File: src/rtl/change_if.sv
// Change-request handshake between the vending controller and the change dispenser.
interface change_if #(
  parameter int unsigned CNT_W = 5
) ();
  logic             change_valid;
  logic [CNT_W-1:0] change_coins;
  logic             ready;

  // Upstream side: presents a request and holds it until accepted
  modport master (output change_valid, output change_coins, input ready);
  // Dispenser side: accepts the request when ready is high
  modport slave  (input change_valid, input change_coins, output ready);
endinterface

File: src/rtl/change_dispenser.sv
// Coin-hopper driver: pays out a requested coin count one coin at a time,
// confirming each coin on the exit sensor and latching a fault on a jam or empty hopper.
module change_dispenser #(
  parameter int unsigned CNT_W          = 5,
  parameter int unsigned PULSE_CYCLES   = 4,
  parameter int unsigned TIMEOUT_CYCLES = 16,
  parameter int unsigned GAP_CYCLES     = 2
) (
  input  logic             clk,
  input  logic             rst,
  change_if.slave          req,
  input  logic             coin_sense,
  input  logic             fault_clr,
  output logic             motor_en,
  output logic [CNT_W-1:0] coins_left,
  output logic             done,
  output logic             fault
);

  localparam int unsigned MAX_A = (PULSE_CYCLES > TIMEOUT_CYCLES) ? PULSE_CYCLES : TIMEOUT_CYCLES;
  localparam int unsigned MAX_C = (MAX_A > GAP_CYCLES) ? MAX_A : GAP_CYCLES;
  localparam int unsigned CW    = (MAX_C > 1) ? $clog2(MAX_C) : 1;

  typedef enum logic [2:0] {
    IDLE       = 3'd0,
    PULSE      = 3'd1,
    WAIT_SENSE = 3'd2,
    GAP        = 3'd3,
    FAULT      = 3'd4
  } state_t;

  state_t           state, state_nx;
  logic [CW-1:0]    cnt, cnt_nx;
  logic             sensed, sensed_nx;
  logic [CNT_W-1:0] coins_nx;
  logic             done_nx;
  logic             ready_q;

  assign req.ready = ready_q;

  // Next-state, counter and coin bookkeeping
  always_comb begin
    state_nx  = state;
    cnt_nx    = cnt;
    sensed_nx = sensed;
    coins_nx  = coins_left;
    done_nx   = 1'b0;
    case (state)
      IDLE: begin
        if (req.change_valid && ready_q) begin
          if (req.change_coins == '0) begin
            done_nx = 1'b1;
          end else begin
            coins_nx  = CNT_W'(req.change_coins);
            state_nx  = PULSE;
            cnt_nx    = '0;
            sensed_nx = 1'b0;
          end
        end
      end
      PULSE: begin
        // A coin seen mid-pulse is counted now; the pulse still runs to full length
        if (coin_sense && !sensed && (coins_left != '0)) begin
          coins_nx  = coins_left - CNT_W'(1);
          sensed_nx = 1'b1;
        end
        if (cnt == CW'(PULSE_CYCLES - 1)) begin
          cnt_nx = '0;
          if (sensed_nx) begin
            if (coins_nx == '0) begin
              state_nx = IDLE;
              done_nx  = 1'b1;
            end else begin
              state_nx = GAP;
            end
          end else begin
            state_nx = WAIT_SENSE;
          end
        end else begin
          cnt_nx = cnt + CW'(1);
        end
      end
      WAIT_SENSE: begin
        if (coin_sense && (coins_left != '0)) begin
          coins_nx  = coins_left - CNT_W'(1);
          sensed_nx = 1'b1;
          cnt_nx    = '0;
          if (coins_nx == '0) begin
            state_nx = IDLE;
            done_nx  = 1'b1;
          end else begin
            state_nx = GAP;
          end
        end else if (cnt == CW'(TIMEOUT_CYCLES - 1)) begin
          state_nx = FAULT;
          cnt_nx   = '0;
        end else begin
          cnt_nx = cnt + CW'(1);
        end
      end
      GAP: begin
        if (cnt == CW'(GAP_CYCLES - 1)) begin
          state_nx  = PULSE;
          cnt_nx    = '0;
          sensed_nx = 1'b0;
        end else begin
          cnt_nx = cnt + CW'(1);
        end
      end
      FAULT: begin
        // Unpaid count is held for inspection until the fault is cleared
        if (fault_clr) begin
          state_nx = IDLE;
          coins_nx = '0;
        end
      end
      default: begin
        state_nx = IDLE;
        cnt_nx   = '0;
        coins_nx = '0;
      end
    endcase
  end

  // State, counters and registered outputs
  always_ff @(posedge clk or negedge rst) begin
    if (!rst) begin
      state      <= IDLE;
      cnt        <= '0;
      sensed     <= 1'b0;
      coins_left <= '0;
      done       <= 1'b0;
      ready_q    <= 1'b1;
      motor_en   <= 1'b0;
      fault      <= 1'b0;
    end else begin
      state      <= state_nx;
      cnt        <= cnt_nx;
      sensed     <= sensed_nx;
      coins_left <= coins_nx;
      done       <= done_nx;
      ready_q    <= (state_nx == IDLE);
      motor_en   <= (state_nx == PULSE);
      fault      <= (state_nx == FAULT);
    end
  end

endmodule

File: src/flat_wrapper.sv
// flat-port wrapper written by rule: the top's interface ports become plain ports
module change_dispenser_flat 
#(
  parameter int unsigned CNT_W          = 5,
  parameter int unsigned PULSE_CYCLES   = 4,
  parameter int unsigned TIMEOUT_CYCLES = 16,
  parameter int unsigned GAP_CYCLES     = 2
)
  (clk, rst, coin_sense, fault_clr, motor_en, coins_left, done, fault, req_change_valid, req_change_coins, req_ready);
  change_if #(.CNT_W(CNT_W)) req_i ();
  input  logic clk;
  input  logic rst;
  input  logic coin_sense;
  input  logic fault_clr;
  output logic motor_en;
  output logic [CNT_W-1:0] coins_left;
  output logic done;
  output logic fault;
  input wire logic [$bits(req_i.change_valid)-1:0] req_change_valid;
  input wire logic [$bits(req_i.change_coins)-1:0] req_change_coins;
  output wire logic [$bits(req_i.ready)-1:0] req_ready;
  assign req_i.change_valid = req_change_valid;
  assign req_i.change_coins = req_change_coins;
  assign req_ready = req_i.ready;
  change_dispenser #(.CNT_W(CNT_W), .PULSE_CYCLES(PULSE_CYCLES), .TIMEOUT_CYCLES(TIMEOUT_CYCLES), .GAP_CYCLES(GAP_CYCLES)) u_core (.clk(clk), .rst(rst), .req(req_i), .coin_sense(coin_sense), .fault_clr(fault_clr), .motor_en(motor_en), .coins_left(coins_left), .done(done), .fault(fault));
endmodule
File: config.mk
export PLATFORM = asap7
export DESIGN_NAME = change_dispenser_flat
export DESIGN_NICKNAME = d
export VERILOG_FILES = /design/src/rtl/change_if.sv /design/src/rtl/change_dispenser.sv /design/src/flat_wrapper.sv
export SDC_FILE = /design/constraint.sdc
export NUM_CORES = 1
export LEC_CHECK = 0
export ABC_AREA = 0
export BUFFER_PORTS_ARGS = -buffer_cell BUFx4_ASAP7_75t_R
export CORE_AREA = 1 1 8.4 6.5
export CORNER = BC
export DETAILED_ROUTE_END_ITERATION = 12
export DIE_AREA = 0 0 9.4 7.5
export PLACE_DENSITY_LB_ADDON = 0.08
export SLEW_MARGIN = 25
export SYNTH_ARGS = -nofsm -noshare
export SYNTH_HDL_FRONTEND = slang
export SYNTH_SLANG_ARGS = --single-unit
File: constraint.sdc
# times in ps, capacitances in fF
create_clock -name clk -period 270 [get_ports clk]
set_input_delay 27 -clock clk [delete_from_list [all_inputs] [get_ports clk]]
set_output_delay 27 -clock clk [all_outputs]
set_load 2 [all_outputs]
==> impl_metrics.tcl <==
set metrics [dict create \
    syn_inst 149 \
    relSlewSlack_pct 73.32 \
    period_share_pct 81.81 \
    gr-total-overflow 0 \
    die-area_um2 70.50 \
    reg2reg_from "u_core.coins_left[3]$_DFFE_PN0P_" \
    place_ws_ps 53.44 \
    grt_pass1_vias 1353 \
    cp.buffers_inverters 0 \
    syn_avg_cell_area_um2 0.1276 \
    drc_errors 0 \
    reg2regPathDepth 5 \
    wl_m2_um 158 \
    crit_family "compound AO/OA/AOI/OAI gates" \
    finalSetupViolations 0 \
    arrival_ps 240 \
    cts_tree "built" \
    grt_max_degree 17 \
    seq_area_um2 6.065 \
    rsz0062_at_grt "no" \
    clkLatencyLatePin_ps 33 \
    synthTopCellsByArea "DFFASRHQNx1, AND3x1, AND2x2, AO21x1, INVx1" \
    synth-seq-area-share_pct 31.90 \
    r2r_slack_ps 49 \
    cts.root.buffer_cell "BUFx2" \
    post-place-cells 218 \
    routed.top_layer "M5" \
    fillers 209 \
    post_cts_resized 0 \
    drt_first_iter_violations 50 \
    multi_input_area_um2 11.39 \
    cp-start-kind "flip-flop" \
    grt_pass1_wl_um 643 \
    p_leak_nw 11.74 \
    fin_setup_tns_ps 0 \
    ir_worst_vdd_mv 7.044 \
    rows 20 \
    fin_skew_ps 2.528 \
    finalPower_mw 0.7284 \
    diodes 0 \
    synth-main-ff-cell "DFFASRHQNx1" \
    slowest_stage "DFFASRHQNx1" \
    area_delta_synth_final_pct 20.02 \
    ys_ff_latch 16 \
    min_period_ps 220.9 \
    start_util_pct 47.94 \
    wl_m4_um 43 \
    max_freq_mhz 4527 \
    wl_m3_um 181 \
    timing.final.hold_violations 0 \
    yosys.area.top_type "DFFASRHQNx1" \
    h-tree-depth 1 \
    coreArea_um2 39.66 \
    ys_async_sr_fraction_pct 100.0 \
    status "complete, no violations" \
    synth_area_um2 19.01 \
    clk_pin_slew_ps 22 \
    slew_viol_final 0 \
    dp_hpwl_um 318.2 \
    wl_per_cell_um 1.776 \
    die_y_um 7.500 \
    io_buffers 18 \
    synthDistinctLibCells 37 \
    netlist.area_leader.share_pct 31.90 \
    viasPerCell 6.942 \
    ios 19 \
    cp-end-kind "flip-flop" \
    max_cap_viol_count 0 \
    slowest_delay_ps 60 \
    nNetsFinal 194 \
    place.gp.congestion 0.5445 \
    worst-path-max-fanout 6 \
    crit_type "flip-flop to flip-flop" \
    die_x_um 9.400 \
    layout_setup_ws_ps 49.11 \
    ant_nets 0 \
    drive_gt1_share_pct 29.51 \
    p_per_area_nw_per_um2 31920 \
    worstMarginPinSlew_ps 85.37 \
    cp_cell_sequence "AND5x2 > OA211x2 > AOI211x1 > OA211x2 > OAI22x1" \
    final_cell_count_no_fill 223 \
    min_path_type "input pin to async pin" \
    cts_buffers 3 \
    ys.warnings.count 1 \
    grt_use_total_pct 7.141 \
    crit_top_cell "OA211x2" \
    vias 1548 \
    crit_required_ps 289 \
    cts_max_path_buffers 2 \
    r2r_end "u_core.coins_left[1]$_DFFE_PN0P_" \
    cts.sinks 16 \
    firstDrtPassIters 2 \
    final_core_util_pct 57.54 \
    wl_um 396 \
]
flip-flops by register name, indices dropped and copies added, names as in the netlist:
signal,flops
u_core.cnt,4
u_core.coins_left,5
u_core.done,1
u_core.motor_en,1
u_core.req.ready,1
u_core.sensed,1
u_core.state,3
worst max path at each step:
stage	from	slack [ps]	to	cells after the start
after detailed placement	u_core.coins_left[0]$_DFFE_PN0P_	53	u_core.coins_left[1]$_DFFE_PN0P_	5
after floorplan	u_core.coins_left[0]$_DFFE_PN0P_	68	u_core.coins_left[1]$_DFFE_PN0P_	5
after global routing	u_core.coins_left[3]$_DFFE_PN0P_	46	u_core.coins_left[1]$_DFFE_PN0P_	5
after CTS	u_core.coins_left[0]$_DFFE_PN0P_	52	u_core.coins_left[1]$_DFFE_PN0P_	5
after global placement	u_core.coins_left[0]$_DFFE_PN0P_	57	u_core.coins_left[1]$_DFFE_PN0P_	5
final	u_core.coins_left[3]$_DFFE_PN0P_	49	u_core.coins_left[1]$_DFFE_PN0P_	5
synth_stat cells, drive strengths merged (3+ instances only):
master	n
AO221	3
BUF	6
OR3	6
OAI21	4
NAND2	9
DFFASRHQN	16
OA211	4
AND3	15
NOR2	3
AO21	13
AND2	13
AO22	3
INV	23
OAI22	3
AOI22	4
power breakdown:
group / total, mW / switching (mW) / internal (mW) / leakage, nW
clock: 0.0614 / 0.0297 / 0.0317 / 0.283
combinational: 0.476 / 0.239 / 0.237 / 9.69
sequential: 0.191 / 0.0602 / 0.131 / 1.77
routing by layer:
layer	global-route usage, %	vias up
M7	0	-
M6	0	0
M5	1.939	0
M4	2.285	16
M3	12.78	103
M2	18.09	846
M1	-	583
per-stage QoR:
stage	instance area [um^2]	hold WS [ps]
2_1_floorplan	19.67	1.208
3_3_place_gp	22.35	36.28
3_5_place_dp	22.35	36.30
4_1_cts	22.82	6.056
6_report	22.82	5.142
5_1_grt	22.82	5.229
cell families after synthesis:
logic type             Yosys count  synth area share, %
other                            1               0.2301
buffers and inverters           29                7.975
XOR/XNOR                         1               0.8436
flip-flops                      16                31.90
AO/OA/AOI/OAI                   43                27.84
AND/OR/NAND/NOR                 59                31.21
layout make-up:
type	instances	area share [%]
repair buffers	21	9.137
well taps	40	5.112
clock buffers	4	1.725
inverters	23	4.473
tie cells	16	3.067
flip-flops and latches	16	26.58
multi-input cells	103	49.90
what timing repair did:
action                                 CTS  global route
hold buffers                             1             0
setup buffers                            0             0
setup endpoints to repair                0             0
endpoints found under the hold margin   16             0
layout by cell type (no fill, tap or decap), types with 3 or more instances in the layout:
cell / n
AOI22x1: 4
BUFx2: 4
AND2x2: 13
NOR2x1: 3
OA211x2: 4
OAI21x1: 4
TIEHIx1: 16
AO221x1: 3
INVx1: 22
AND3x1: 15
OR3x1: 6
OAI22x1: 3
BUFx4: 18
AO21x1: 13
AO22x1: 3
NAND2x1: 9
DFFASRHQNx1: 16
Note: power is estimated with default switching activity, not from simulation.
